## src/rtl/shifter_operand_fetch_pkg.sv

```systemverilog
// Shared definitions for the data-processing operand path: barrel_sel
// encodings, instruction field positions, the PC register index and FSM states.
package shifter_operand_fetch_pkg;

  localparam logic [3:0] BSEL_IMMED  = 4'b1000;
  localparam logic [3:0] BSEL_LSLIMM = 4'b0000;
  localparam logic [3:0] BSEL_LSLREG = 4'b0001;
  localparam logic [3:0] BSEL_LSRIMM = 4'b0010;
  localparam logic [3:0] BSEL_LSRREG = 4'b0011;
  localparam logic [3:0] BSEL_ASRIMM = 4'b0100;
  localparam logic [3:0] BSEL_ASRREG = 4'b0101;
  localparam logic [3:0] BSEL_RORIMM = 4'b0110;
  localparam logic [3:0] BSEL_RORREG = 4'b0111;

  localparam int unsigned F_I_BIT        = 25;
  localparam int unsigned F_REGSHIFT_BIT = 4;
  localparam int unsigned F_SHTYPE_LSB   = 5;
  localparam int unsigned F_SHAMT_LSB    = 7;
  localparam int unsigned F_RN_LSB       = 16;
  localparam int unsigned F_RS_LSB       = 8;
  localparam int unsigned F_RM_LSB       = 0;

  localparam logic [3:0] REG_PC = 4'd15;

  localparam logic [0:0] ST_IDLE    = 1'b0;
  localparam logic [0:0] ST_RS_READ = 1'b1;

  typedef enum logic [1:0] {
    FORM_IMM,
    FORM_IMM_SHIFT,
    FORM_REG_SHIFT
  } form_t;

endpackage

```

## src/rtl/shifter_operand_fetch_decode.sv

```systemverilog
// Combinational shifter-operand decode: form, barrel_sel and the immediate
// shiftee/shifter values taken straight from the instruction word.
module shifter_operand_fetch_decode
  import shifter_operand_fetch_pkg::*;
(
  input  logic        i_imm,
  input  logic [11:0] i_op2,
  output form_t       o_form,
  output logic [3:0]  o_barrel_sel,
  output logic [31:0] o_imm_shiftee,
  output logic [31:0] o_imm_shifter
);

  always_comb begin
    o_form = FORM_IMM_SHIFT;
    if (i_imm) begin
      o_form = FORM_IMM;
    end else if (i_op2[F_REGSHIFT_BIT]) begin
      o_form = FORM_REG_SHIFT;
    end

    o_barrel_sel = BSEL_LSLIMM;
    case (i_op2[F_SHTYPE_LSB +: 2])
      2'b00:   o_barrel_sel = i_op2[F_REGSHIFT_BIT] ? BSEL_LSLREG : BSEL_LSLIMM;
      2'b01:   o_barrel_sel = i_op2[F_REGSHIFT_BIT] ? BSEL_LSRREG : BSEL_LSRIMM;
      2'b10:   o_barrel_sel = i_op2[F_REGSHIFT_BIT] ? BSEL_ASRREG : BSEL_ASRIMM;
      default: o_barrel_sel = i_op2[F_REGSHIFT_BIT] ? BSEL_RORREG : BSEL_RORIMM;
    endcase
    if (i_imm) begin
      o_barrel_sel = BSEL_IMMED;
    end

    // Rotate field is passed undoubled; the barrel shifter applies the x2.
    o_imm_shiftee = {24'b0, i_op2[7:0]};
    o_imm_shifter = i_imm ? {28'b0, i_op2[F_RS_LSB +: 4]}
                          : {27'b0, i_op2[F_SHAMT_LSB +: 5]};
  end

endmodule

```

## src/rtl/shifter_operand_fetch.sv

```systemverilog
// Operand-fetch stage ahead of the barrel shifter: reads Rn/Rm (and Rs for
// register shifts, one cycle later) from a two-port register file.
module shifter_operand_fetch
  import shifter_operand_fetch_pkg::*;
#(
  parameter logic [31:0] PC_OFS_IMM = 32'd8,
  parameter logic [31:0] PC_OFS_REG = 32'd12
) (
  input  logic        clk,
  input  logic        rst_n,
  input  logic        flush,
  input  logic        in_valid,
  output logic        in_ready,
  input  logic [31:0] in_instr,
  input  logic [31:0] in_pc,
  output logic [3:0]  rf_addr_a,
  input  logic [31:0] rf_data_a,
  output logic [3:0]  rf_addr_b,
  input  logic [31:0] rf_data_b,
  output logic        out_valid,
  input  logic        out_ready,
  output logic [3:0]  out_barrel_sel,
  output logic [31:0] out_shiftee,
  output logic [31:0] out_shifter,
  output logic [31:0] out_rn,
  output logic [31:0] out_instr
);

  logic [0:0]  r_state;
  logic        r_out_valid;
  logic [3:0]  r_barrel_sel;
  logic [31:0] r_shiftee;
  logic [31:0] r_shifter;
  logic [31:0] r_rn;
  logic [31:0] r_instr;
  logic [31:0] r_pc;

  form_t       w_form;
  logic [3:0]  w_barrel_sel;
  logic [31:0] w_imm_shiftee;
  logic [31:0] w_imm_shifter;
  logic        w_idle;
  logic        w_in_ready;
  logic        w_accept;
  logic [3:0]  w_addr_a;
  logic [3:0]  w_addr_b;
  logic [31:0] w_pc_val;
  logic [31:0] w_val_a;
  logic [31:0] w_val_b;

  shifter_operand_fetch_decode u_decode (
    .i_imm         (in_instr[F_I_BIT]),
    .i_op2         (in_instr[11:0]),
    .o_form        (w_form),
    .o_barrel_sel  (w_barrel_sel),
    .o_imm_shiftee (w_imm_shiftee),
    .o_imm_shifter (w_imm_shifter)
  );

  assign w_idle     = (r_state == ST_IDLE);
  assign w_in_ready = w_idle && (!r_out_valid || out_ready) && !flush;
  assign w_accept   = in_valid && w_in_ready;

  assign w_addr_a = w_idle ? in_instr[F_RN_LSB +: 4] : r_instr[F_RS_LSB +: 4];
  assign w_addr_b = w_idle ? in_instr[F_RM_LSB +: 4] : r_instr[F_RM_LSB +: 4];

  // RS_READ only ever serves a register-shift form, so it always uses the +12 view.
  assign w_pc_val = w_idle ? (in_pc + ((w_form == FORM_REG_SHIFT) ? PC_OFS_REG : PC_OFS_IMM))
                           : (r_pc + PC_OFS_REG);
  assign w_val_a  = (w_addr_a == REG_PC) ? w_pc_val : rf_data_a;
  assign w_val_b  = (w_addr_b == REG_PC) ? w_pc_val : rf_data_b;

  always_ff @(posedge clk or negedge rst_n) begin
    if (!rst_n) begin
      r_state      <= ST_IDLE;
      r_out_valid  <= 1'b0;
      r_barrel_sel <= '0;
      r_shiftee    <= '0;
      r_shifter    <= '0;
      r_rn         <= '0;
      r_instr      <= '0;
      r_pc         <= '0;
    end else if (flush) begin
      r_state     <= ST_IDLE;
      r_out_valid <= 1'b0;
    end else if (r_state == ST_RS_READ) begin
      r_shifter   <= w_val_a;
      r_out_valid <= 1'b1;
      r_state     <= ST_IDLE;
    end else if (w_accept) begin
      r_instr      <= in_instr;
      r_pc         <= in_pc;
      r_barrel_sel <= w_barrel_sel;
      r_rn         <= w_val_a;
      case (w_form)
        FORM_IMM: begin
          r_shiftee   <= w_imm_shiftee;
          r_shifter   <= w_imm_shifter;
          r_out_valid <= 1'b1;
        end
        FORM_REG_SHIFT: begin
          r_shiftee   <= w_val_b;
          r_out_valid <= 1'b0;
          r_state     <= ST_RS_READ;
        end
        default: begin
          r_shiftee   <= w_val_b;
          r_shifter   <= w_imm_shifter;
          r_out_valid <= 1'b1;
        end
      endcase
    end else if (out_ready) begin
      r_out_valid <= 1'b0;
    end
  end

  assign in_ready       = w_in_ready;
  assign rf_addr_a      = w_addr_a;
  assign rf_addr_b      = w_addr_b;
  assign out_valid      = r_out_valid;
  assign out_barrel_sel = r_barrel_sel;
  assign out_shiftee    = r_shiftee;
  assign out_shifter    = r_shifter;
  assign out_rn         = r_rn;
  assign out_instr      = r_instr;

endmodule

```

## config.mk

```make
export PLATFORM = ihp-sg13g2
export DESIGN_NAME = shifter_operand_fetch
export DESIGN_NICKNAME = d
export VERILOG_FILES = /design/src/rtl/shifter_operand_fetch_pkg.sv /design/src/rtl/shifter_operand_fetch_decode.sv /design/src/rtl/shifter_operand_fetch.sv
export SDC_FILE = /design/constraint.sdc
export NUM_CORES = 1
export LEC_CHECK = 0
export ABC_CLOCK_PERIOD_IN_PS = 1670
export BUFFER_PORTS_ARGS = -buffer_cell sg13g2_buf_2
export CAP_MARGIN = 20
export CORE_UTILIZATION = 54
export DETAILED_ROUTE_END_ITERATION = 7
export PLACE_DENSITY = 0.89
export SLEW_MARGIN = 20
export SYNTH_ARGS = -nofsm -noshare
export SYNTH_HDL_FRONTEND = slang
export SYNTH_SLANG_ARGS = --single-unit
```

## constraint.sdc

```tcl
create_clock -name clk -period 1.67 [get_ports clk]
set_input_delay 0.334 -clock clk [delete_from_list [all_inputs] [get_ports clk]]
set_output_delay 0.334 -clock clk [all_outputs]
set_load 0.05 [all_outputs]
```

==> Word level (Yosys, flattened, before mapping) <==
Index checks and enable logic that the tools add are counted.
{ "classes": {"order_cmp": 0, "n_mul": 0, "shifts": 0, "reduce_logical": 12, "bitwise": 2, "eq_ne": 6, "div": 0, "mux": 28, "add_sub_neg": 2} }
{ "ops": {"columns": ["operator", "n"], "rows": [
  ["two-way mux 32 bit", 7],
  ["adder 32 x 4 -> 32 bit", 1],
  ["adder 32 x 4 -> 32 bit (second input constant)", 1],
  ["two-way mux 1 bit", 13],
  ["two-way mux 4 bit", 3],
  ["case mux 4 bit (3 select lines)", 1],
  ["== test 4 bit (second input constant)", 2],
  ["AND reduction 3 bit", 2],
  ["two-way mux 5 bit", 1],
  ["== test 2 bit (second input constant)", 2],
  ["zero test 2 bit", 2],
  ["two-way mux 2 bit", 2],
  ["nonzero test 4 bit", 1],
  ["logical AND 1 bit", 3],
  ["two-way mux 3 bit", 1],
  ["== test 2 x 1 -> 1 bit (second input constant)", 1],
  ["zero test 1 bit", 2],
  ["!= test 2 bit (second input constant)", 1],
  ["NOT 1 bit", 2],
  ["nonzero test 2 bit", 1],
  ["logical OR 1 bit", 1]
]} }
{ "totals": {"input_bits": 133, "mem_bits_ro": 0, "register_bits": 166, "ramBits": 0, "elab_cells": 58, "out_inout_bits": 142, "memories": 0, "latch_bits": 0} }

==> Logic depth before layout (Yosys ltp) <==
Gate-level depths: netlist of run 1.
{ "logic_depth": {"depth_word": 8, "mapped_depth": 9, "mapped_depth_nobuf": 6} }

==> Cells and area by module <==
From an unflattened synthesis of run 1, not the netlist that was laid out.
{ "unflattened": {"cells_unflattened": 1092, "hier_area_um2": 17839.4} }
{ "modules_own_cells": {"columns": ["mod", "area_each_um2", "instances", "seq_area_each_um2", "cells_each"], "rows": [
  ["shifter_operand_fetch", 17228.0, 1, 8132.1, 1020],
  ["shifter_operand_fetch_decode", 611.5, 1, 0.0, 72]
]} }

==> Least setup slack after synthesis of run 1 <==
No wires, ideal clock.
{ "synth_timing": {"path_kind": "input-to-reg", "start": "input port flush", "end": "register r_shiftee[11] (netlist: out_shiftee[11])", "setup_time_ns": 0.129, "path_buffers": 3, "arrival_time_ns": 1.619, "t_required_ns": 1.541, "stages": 8, "path_slack_ns": -0.078, "path_cell_list": "buf_2 -> nor3_1 -> nand2_1 -> buf_4 -> nor2_1 -> nand2_1 -> buf_2 -> o21ai_1"} }
{ "synth_via": {"elab_chain_len": 4, "word_cells_on_any_way": 5, "classes_between": "1 x bitwise; 4 x reduce/logical"} }
{ "synth_rtl": {"columns": ["element", "line_no", "rtl"], "rows": [
  ["start, declared", "shifter_operand_fetch.sv:11", "input logic flush,"],
  ["zero test 1 bit", "shifter_operand_fetch.sv:61", "assign w_in_ready = w_idle && (!r_out_valid || out_ready) && !flush;"],
  ["logical AND 1 bit", "shifter_operand_fetch.sv:61", null],
  ["named net in_ready", "shifter_operand_fetch.sv:13", "output logic in_ready,"],
  ["logical AND 1 bit", "shifter_operand_fetch.sv:62", "assign w_accept = in_valid && w_in_ready;"],
  ["AND reduction 3 bit (no line)", null, null],
  ["end signal, assigned", "shifter_operand_fetch.sv:97", "r_shiftee <= w_imm_shiftee;"],
  ["end signal, assigned", "shifter_operand_fetch.sv:102", "r_shiftee <= w_val_b;"],
  ["end signal, assigned", "shifter_operand_fetch.sv:107", "r_shiftee <= w_val_b;"],
  ["end, declared", "shifter_operand_fetch.sv:32", "logic [31:0] r_shiftee;"]
]} }
The timed path passes the listed nets, and every way through them passes these cells.
A chain may end at the register's enable or synchronous reset.

==> Final worst setup path of run 1 <==
{ "layout_timing": {"start": "register r_pc[4]", "end": "register r_shiftee[7] (netlist: out_shiftee[7])"} }
{ "layout_via": {"elab_chain_len": 4} }
{ "layout_rtl": {"columns": ["element", "line_no", "rtl"], "rows": [
  ["start, declared", "shifter_operand_fetch.sv:36", "logic [31:0] r_pc;"],
  ["start signal, assigned", "shifter_operand_fetch.sv:92", "r_pc <= in_pc;"],
  ["adder 32 x 4 -> 32 bit", "shifter_operand_fetch.sv:69", ": (r_pc + PC_OFS_REG);"],
  ["two-way mux 32 bit", "shifter_operand_fetch.sv:68", "assign w_pc_val = w_idle ? (in_pc + ((w_form == FORM_REG_SHIFT) ? PC_OFS_REG : PC_OFS_IMM))"],
  ["two-way mux 32 bit", "shifter_operand_fetch.sv:71", "assign w_val_b = (w_addr_b == REG_PC) ? w_pc_val : rf_data_b;"],
  ["two-way mux 32 bit", "shifter_operand_fetch.sv:95", "case (w_form)"]
]} }
Every way passes these cells.

==> results of run 1 <==
[power groups by stage]
stage	sequential [mW]	combinational [mW]	clock, mW
after global placement	6.39	2.32	0
after global routing	6.43	2.53	4.35
final	6.39	2.41	4.19
after detailed placement	6.41	2.37	0
after CTS	6.38	2.39	4.18
after floorplan	7.11	0.773	0
[worst paths after layout]
| check | from | end | depth (start not counted) |
|---|---|---|---|
| max | r_pc[4] | out_shiftee[7] | 7 |
| min | in_instr[6] | out_barrel_sel[2] | 3 |
| max reg2reg | r_pc[4] | out_shiftee[7] | 7 |
| min reg2reg | out_rn[27] | out_rn[27] | 2 |
| max in group asynchronous | rst_n | out_shifter[21] | 5 |
| min in group asynchronous | rst_n | out_shifter[17] | 1 |
[layout by cell type (no fill, tap or decap), types with 29 or more instances in the layout]
cell and n:
a22oi_1 46, and2_1 29, nor2_1 32, mux2_1 93, buf_1 109, inv_1 46, buf_8 38, buf_2 297
nand2_1 74, dfrbpq_1 164, a21oi_1 34, o21ai_1 108, xnor2_1 36
[layout make-up]
class | instances | area [µm²] | share of cell area
inverter | 41 | 223.2 | 0.01073
multi-input combinational | 643 | 7303 | 0.3513
sequential | 165 | 8085 | 0.3889
timing repair buffer | 414 | 3647 | 0.1754
clock buffer | 49 | 1504 | 0.07235
clock inverter | 5 | 27.22 | 0.001309
[registers in the layout, summed over array words and instances (netlist names)]
name and cells:
out_barrel_sel 3, out_shiftee 32, out_valid 1, out_instr 32
r_state 1, out_rn 32, r_pc 32, out_shifter 32
[worst max-delay path: cells and delay by family, from the launching register on]
family                    cells  cell delay (ps)
and+or+nand+nor               2              320
xor gates and xnor gates      1              310
DFF                           1              220
AOI/OAI and AO/OA             3              360
buffers and inverters         1              190
[what timing repair did]
item | CTS | global route
gates resized for setup | 2 | 3
gates cloned | 0 | 0
pin swaps | 0 | 0
setup endpoints to repair | 7 | 18
[cell families (layout without fill, tap and decap cells)]
kind of cell,Yosys count,after routing,share of synthesized area
simple gates,274,274,0.1560
compound gates,227,227,0.1398
flops,165,165,0.4900
buf+inv,121,509,0.06885
mux,93,93,0.1023
xor+xnor,49,49,0.04311
[routing by layer]
metal | up-vias | GRT usage | part of all wire
Metal5 | - | 0 | 0.00048
Metal4 | 8 | 0.01371 | 0.086
Metal3 | 545 | 0.2143 | 0.43
Metal2 | 4307 | 0.3562 | 0.48
Metal1 | 4203 | - | -
[through the flow]
| stage | cell area (µm²) | util | instances | worst slack [ps] | setup TNS (ps) |
|---|---|---|---|---|---|
| after floorplan | 16510 | - | 929 | 195.6 | 0 |
| after global placement | 19210 | 0.6481 | 1259 | 32.49 | 0 |
| after global routing | 20790 | 0.7014 | 1317 | 20.57 | 0 |
| after CTS | 20770 | 0.7008 | 1317 | 56.61 | 0 |
| after detailed placement | 19240 | 0.6490 | 1263 | -137.4 | -774.0 |
| final | 20790 | 0.7014 | 1317 | 118.2 | 0 |
==> flow_summary.toml, run 1 <==
[power]
internal_power_mw = 9.731
clkPwrFrac = 0.323
p_switching_mw = 3.262
power_leakage_nw = 716.8
peakVddDrop_v = 0.02089
seqPwrFrac = 0.492
p_per_area_nw_per_um2 = 625.0
power_mw = 12.99
power_frac_comb = 0.185
switching_share = 0.2511

[run_status]
failed_checks = "fanout limit"
status = "finished with violations"

[global_routing]
grt_max_degree = 17
grt_use_total = 0.1417
grt_pass1_wl_um = 69840
first_global_vias = 8712
antenna_found_initial = 0
grt_remaining_overflow = 0

[cells_and_area]
nFillCells = 1341
antennaDiodeCount = 0
drive_above_1_share = 0.2840
final_nets = 1447
area_growth_pct = 26.01

[placement]
hpwlAfterDp_um = 38310
gp_congestion = 0.6088
io_buffers = 274

[logic_synthesis]
synth_top_area_share = 0.4900
synth_commonest_cells = "165 x dfrbpq_1, 108 x o21ai_1, 93 x mux2_1"
syn-num-nets = 1062
synthTopCellsByArea = "dfrbpq_1 49%, mux2_1 10%, o21ai_1 5.9%, nand2_1 3.3%, xnor2_1 3.2%"
synthFlopType = "dfrbpq_1"
seq_area_frac_synth = 0.4900
syn_area_um2 = 16500
yosys_register_bits = 165
synthCells = 929
synth_most_common_cell = "dfrbpq_1"
yosys.area.top_type = "dfrbpq_1"
avgSynthCellArea_um2 = 17.76
ys_types = 37
yosysWarningCount = 1

[timing]
whs_ps = 148.7
finalHoldViolations = 0
fin_crit_ps = 1552
rsz0062_at_grt = "false"
worstMarginPinSlew_ps = 347.6
clock-skew-final_ps = 6.718
max_freq_ghz = 0.6444
drv_fanout = 1
finalSetupViolations = 0
timing.slew.headroom = 0.8614
fin_crit_sh = 0.9292
slew_viol_final = 0

[routing]
ant_nets = 0
remaining_drc_errors = 0
first_iter_violations = 852
routed-via-count = 9063
dr_wl_metal3_um = 20800
firstDrtPassIters = 5
via_per_inst = 6.882
drt-total-wl_um = 47990
wl_metal4_um = 4115
wl_per_cell_um = 36.44
drt-metal2-wl_um = 23060

[setup_path]
cp_slowest_stage_delay_ps = 310
criticalPathCategory = "reg2reg"
worst_ep_required_time_ps = 1900
cp_cell_sequence = "nand2_1 > buf_1 > nor3_1 > xnor2_1 > a21oi_1 > a22oi_1 > a221oi_1"
critPathCaptureType = "register"
cp_max_fo = 8
slowest_stage = "xnor2_1"
r2r_setup_slack_ps = 120
startpoint_type = "register"
arrival_ps = 1780

[die]
dieWidth_um = 209.8
core_um2 = 29640
rows = 45
num_tap_cells = 0
fp.dieH_um = 209.8
ioPinCount = 275
start_util = 0.5567
dieArea_um2 = 44010

[clock_network]
cts_hold_buf = 0
cts.clk_slew.worst_paths_ps = 30
ctsHtreeMaxLevel = 5
clkSinkCount = 165
cts_tree = "done"
cts_setup_buffers = 0
cts-root-buf = "buf_8"
cts_buffer_depth = 3
cts_buffers = 49
clk_latency_ps = 370

[run]
drv_cap = 0

[hold_path]
hold_class = "in2reg"
Power figures use the tool's default switching activity.
==> run 2: changes to the inputs <==
--- a/config.mk
+++ b/config.mk
@@ -5,7 +5,7 @@
 export SDC_FILE = /design/constraint.sdc
 export NUM_CORES = 1
 export LEC_CHECK = 0
-export ABC_CLOCK_PERIOD_IN_PS = 1670
+export ABC_CLOCK_PERIOD_IN_PS = 1730
 export BUFFER_PORTS_ARGS = -buffer_cell sg13g2_buf_2
 export CAP_MARGIN = 20
 export CORE_UTILIZATION = 54
==> constraint.sdc (replaced) <==
create_clock -name clk -period 1.73 [get_ports clk]
set_input_delay 0.346 -clock clk [delete_from_list [all_inputs] [get_ports clk]]
set_output_delay 0.346 -clock clk [all_outputs]
set_load 0.05 [all_outputs]
==> run 2 against run 1 <==
The flow still finishes with violations (fanout limit). Global-route usage decreased by 0.39 points. Sequential share of layout area increased by 0.12 points. Die area unchanged. Register-to-register slack got worse by 100 ps. Core utilization decreased by 0.24 points. Power decreased by 3.8%. Final cell count decreased by 0.23%. Setup slack got worse by 100 ps. Sequential power decreased by 3.4%. Via count decreased by 2.4%. Hold slack improved by 18 ps. Largest cell class unchanged. Largest power group unchanged. Highest routed layer unchanged.
==> flow_summary.toml, run 2 (same netlist as run 1, synthesis figures left out) <==
[cells_and_area]
drive_above_1_share = 0.2747
area_growth_pct = 25.58
final_common_cell = "buf_2"
antennaDiodeCount = 0
final_nets = 1444
final_cell_mix = "286 x buf_2, 165 x dfrbpq_1, 116 x buf_1"
fin_area_um2 = 20720
fin_cells = 1314

[clock_network]
cts_tree = "done"
cts-root-buf = "buf_8"
cts_setup_buffers = 0
cts_buffers = 49
cts_buffer_depth = 3
cts.clk_slew.worst_paths_ps = 30
ctsHtreeMaxLevel = 5
clkSinkCount = 165
clk_latency_ps = 370

[setup_path]
startpoint_type = "register"
cp_max_fo = 8
arrival_ps = 1960
worst_ep_required_time_ps = 1980
criticalPathCategory = "reg2reg"
critPathCaptureType = "register"

[timing]
slew_viol_final = 0
rsz0062_at_grt = "false"
fin_crit_ps = 1715
finalSetupViolations = 0
drv_fanout = 1
setup_ws_ps = 15.42
whs_ps = 166.9
finalHoldViolations = 0
timing.slew.headroom = 0.8624
worstMarginPinSlew_ps = 345.0
fin_crit_sh = 0.9911
setup_tns_ps = 0
clock-skew-final_ps = 9.647
max_freq_ghz = 0.5832

[routing]
wl_metal4_um = 3475
remaining_drc_errors = 0
firstDrtPassIters = 5
first_iter_violations = 727
wl_per_cell_um = 35.70
via_per_inst = 6.731
ant_nets = 0
drt-metal2-wl_um = 22790
drt-total-wl_um = 46910
routed-via-count = 8845
dr_wl_metal3_um = 20610

[run_status]
status = "finished with violations"
failed_checks = "fanout limit"

[die]
rows = 45
num_tap_cells = 0
dieWidth_um = 209.8
ioPinCount = 275
start_util = 0.5567
core_um2 = 29640
dieArea_um2 = 44010
fp.dieH_um = 209.8

[placement]
dp_cells = 1260
gp_congestion = 0.6062
io_buffers = 274
place_ws_ps = -53.73
placed_area_um2 = 19190
hpwlAfterDp_um = 37490

[run]
drv_cap = 0

[global_routing]
antenna_found_initial = 0
grt_remaining_overflow = 0
grt_pass1_wl_um = 68260
grt_use_total = 0.1378
grt_max_degree = 17
first_global_vias = 8710

[power]
peakVddDrop_v = 0.009553
power_leakage_nw = 720.4
p_per_area_nw_per_um2 = 603.3

[hold_path]
hold_class = "in2reg"
## run 2: changes by cell type in the layout (fill, tap and decap cells not counted), moves of 2 or more
cell and change:
buf_1 +7, buf_2 -11, buf_4 +3, buf_8 -2
## run 2: timing repair
item                                    in CTS  in global routing
hold buffers                                 0                  0
gates resized for setup                      0                  1
hold endpoints to repair                     0                  0
endpoints found under the setup margin       0                  7
## run 2: power by group
part	switching, mW	internal (mW)
combinational	1.54	0.757
clock	1.28	2.75
sequential	0.285	5.88
## run 2: layer usage
layer   share of wire  track usage  up-vias
Metal3           0.44       0.2148      465
Metal2           0.49       0.3404     4176
Metal4          0.074      0.01101        6
Metal5        0.00072            0        -
Metal1              -            -     4198
## run 2: worst paths after layout
kind                                  from  depth (start not counted)  slack (ps)                end
max                                r_state                          6          20      out_instr[21]
min                            in_instr[6]                          3         170  out_barrel_sel[2]
max reg2reg                        r_state                          6          20      out_instr[21]
min reg2reg                out_shiftee[27]                          2         290    out_shiftee[27]
max in group asynchronous            rst_n                          3         910      out_instr[23]
min in group asynchronous            rst_n                          1         270    out_shiftee[30]
## run 2: area by class of cell
type / instances / area, µm²
multi-input cells: 643 / 7287
clock buffers: 49 / 1504
flip-flops and latches: 165 / 8083
repair buffers: 411 / 3594
clock inverters: 5 / 27.22
fillers: 1328 / 8920
inverters: 41 / 223.2
## run 2: worst max-delay path, stage by stage (launching register included)
cell and delay [ps]:
dfrbpq_1 250, nor4_1 330, buf_2 220, buf_8 100, buf_1 190, buf_1 270
mux2_1 230
## run 2: stage by stage
stage	power, mW	utilization
2_1_floorplan	7.611	-
3_3_place_gp	8.387	0.6471
3_5_place_dp	8.450	0.6473
4_1_cts	12.47	0.6990
5_1_grt	12.82	0.6991
6_report	12.50	0.6991
==> run 3: changes to the inputs <==
--- a/config.mk
+++ b/config.mk
@@ -5,12 +5,13 @@
 export SDC_FILE = /design/constraint.sdc
 export NUM_CORES = 1
 export LEC_CHECK = 0
+export ABC_AREA = 1
 export ABC_CLOCK_PERIOD_IN_PS = 1730
 export BUFFER_PORTS_ARGS = -buffer_cell sg13g2_buf_2
 export CAP_MARGIN = 20
-export CORE_UTILIZATION = 54
+export CORE_UTILIZATION = 53
 export DETAILED_ROUTE_END_ITERATION = 7
-export PLACE_DENSITY = 0.89
+export PLACE_DENSITY = 0.88
 export SLEW_MARGIN = 20
 export SYNTH_ARGS = -nofsm -noshare
 export SYNTH_HDL_FRONTEND = slang
==> run 3 against run 2 <==
The flow finishes with violations (fanout limit, setup timing). Global-route usage grew 0.44 points. First-iteration DRC count rose by 28%. Design area grew 1.4%. Largest cell class unchanged. Maximum frequency is 31% lower. Wire length fell by 0.13%. Clock power about the same. Setup slack lost 770 ps. Synthesized cell count increased by 10%. Flip-flop and latch count unchanged. Power decreased by 0.56%. Critical path depth rose by 13.
==> flow_summary.toml, run 3 <==
[power]
p_per_area_nw_per_um2 = 591.5
peakVddDrop_v = 0.007663
power_leakage_nw = 627.9
power_mw = 12.43

[cells_and_area]
fin_cells = 1527
drive_above_1_share = 0.2790
register_area_um2 = 8090
antennaDiodeCount = 0
final_nets = 1657
nFillCells = 1155
area_growth_pct = 37.56
multi_input_area_um2 = 6138
final_common_cell = "buf_2"
final_cell_mix = "294 x buf_2, 201 x buf_1, 164 x o21ai_1"
utilization = 0.7456

[logic_synthesis]
syn_area_um2 = 15280
synth_compound_area_frac = 0.1768
yosys.area_share.simple = 0.1794
synthFlopType = "dfrbpq_1"
synth_top_area_share = 0.5292
muxShareOfSynthArea = 0.02613
synth_comb_area_leader = "simple AND/OR/NAND/NOR gates"
yosys.area.top_type = "dfrbpq_1"
yosys_register_bits = 165
ys_types = 25
avgSynthCellArea_um2 = 14.93
seq_area_frac_synth = 0.5292
yosysWarningCount = 1
synthTopCellsByArea = "dfrbpq_1 53%, o21ai_1 9.7%, nand2_1 7.6%, a21oi_1 5.3%, inv_1 5.0%"
synth_xor_area_frac = 0.007602
syn-num-nets = 1156
synth_most_common_cell = "dfrbpq_1"
synthCells = 1023
synth_commonest_cells = "165 x dfrbpq_1, 164 x o21ai_1, 161 x nand2_1"

[clock_network]
ctsHtreeMaxLevel = 5
clk_latency_ps = 370
cts_buffers = 49
cts.clk_slew.worst_paths_ps = 30
clkSinkCount = 165
cts_hold_buf = 0
cts_buffer_depth = 3
cts_tree = "done"
cts-root-buf = "buf_8"

[timing]
worstMarginPinSlew_ps = 299.7
fin_crit_sh = 1.434
timing.slew.headroom = 0.8805
finalHoldViolations = 0
drv_fanout = 1
max_freq_ghz = 0.4030
fin_crit_ps = 2481
finalSetupViolations = 62
setup_ws_ps = -751.3
rsz0062_at_grt = "true"
slew_viol_final = 0
clock-skew-final_ps = 7.946

[routing]
first_iter_violations = 928
drt-total-wl_um = 46850
routed-via-count = 9676
ant_nets = 0
wl_per_cell_um = 30.68
firstDrtPassIters = 5
remaining_drc_errors = 0
via_per_inst = 6.337

[setup_path]
cpMostUsedCell = "nor3_2"
arrival_ps = 2730
criticalPathCategory = "reg2reg"
crit_buf_inv = 4
critPathCaptureType = "register"
cp_top_family = "simple AND/OR/NAND/NOR gates"
cp_cell_sequence = "inv_2 > nor3_2 > nand4_1 > buf_2 > nor3_2 > nand4_1 > buf_2 > nor3_2 > nand4_1 > nor3_2 > nand4_1 > buf_2 > nor3_2 > nand3_1 > nand2_1 > nand2_2 > nand3_1 > nand3_1 > nand2_1"
cp_max_fo = 4
worst_ep_required_time_ps = 1980
cp_slowest_stage_delay_ps = 190
startpoint_type = "register"
slowest_stage = "dfrbpq_2"

[die]
core_um2 = 28180
rows = 44
start_util = 0.5420
dieWidth_um = 204.8
num_tap_cells = 0
ioPinCount = 275
dieArea_um2 = 41930
fp.dieH_um = 204.8

[run_status]
status = "finished with violations"
failed_checks = "fanout limit, setup timing"

[global_routing]
grt_max_degree = 17
antenna_found_initial = 0
grt_remaining_overflow = 0
grt_pass1_wl_um = 67770
grt_use_total = 0.1422
first_global_vias = 9131

[placement]
gp_congestion = 0.6086
dp_cells = 1428
io_buffers = 274
hpwlAfterDp_um = 34880

[hold_path]
hold_class = "in2reg"

[run]
drv_cap = 0
-- run 3: area by class of cell --
cell class	instances	area share
Sequential cell	165	0.3850
Multi-Input combinational cell	655	0.2921
Timing Repair Buffer	511	0.2117
Clock buffer	49	0.07158
Inverter	142	0.03825
Clock inverter	5	0.001295
-- run 3: stage by stage --
step	setup TNS [ps]	setup slack (ps)	hold WS (ps)	area, µm²
global route	-37620	-864.6	146.3	21010
floorplan	-16050	-579.6	267.9	15300
finish	-29850	-751.3	172.3	21010
detailed placement	-27500	-671.6	280.3	18870
CTS	-26640	-601.3	144.1	20770
global placement	-22030	-563.1	277.4	18860
-- run 3: worst min-delay path: stages --
cell and delay (ps):
buf_2 60, nand2_1 40, a22oi_1 50
-- run 3: logic make-up (layout without fill, tap and decap cells) --
family	count (synthesis)	in the layout
AND/OR/NAND/NOR	336	336
AO/OA/AOI/OAI	289	289
buffers and inverters	203	707
flip-flops	165	165
multiplexers	22	22
XOR/XNOR	8	8
-- run 3: per-layer routing --
metal,global-route usage,vias to the layer above,wire [µm]
Metal5,0,-,160
Metal1,-,4502,-
Metal4,0.007738,30,3958
Metal3,0.2193,648,20410
Metal2,0.3575,4496,22320
-- run 3: path summary, 6_finish.rpt --
kind	cells after the start	end	slack, ps	from
min reg2reg	2	out_shifter[17]	290	out_shifter[17]
max in group asynchronous	3	out_shiftee[26]	850	rst_n
min	3	out_shiftee[0]	170	rf_data_b[0]
max	19	out_shifter[30]	-750	r_pc[4]
max reg2reg	19	out_shifter[30]	-750	r_pc[4]
min in group asynchronous	2	out_shiftee[13]	480	rst_n
-- run 3: report_power, final --
| part | switching, mW | internal [mW] |
|---|---|---|
| clock | 1.28 | 2.75 |
| sequential | 0.240 | 5.87 |
| combinational | 1.60 | 0.687 |
| total | 3.12 | 9.30 |
-- run 3: what timing repair did --
item / in CTS / in global routing
setup buffers: 45 / 73
setup endpoints to repair: 48 / 88
endpoints found under the hold margin: 0 / 0
cloned: 0 / 0
resized for setup: 24 / 45
pin swaps: 30 / 40
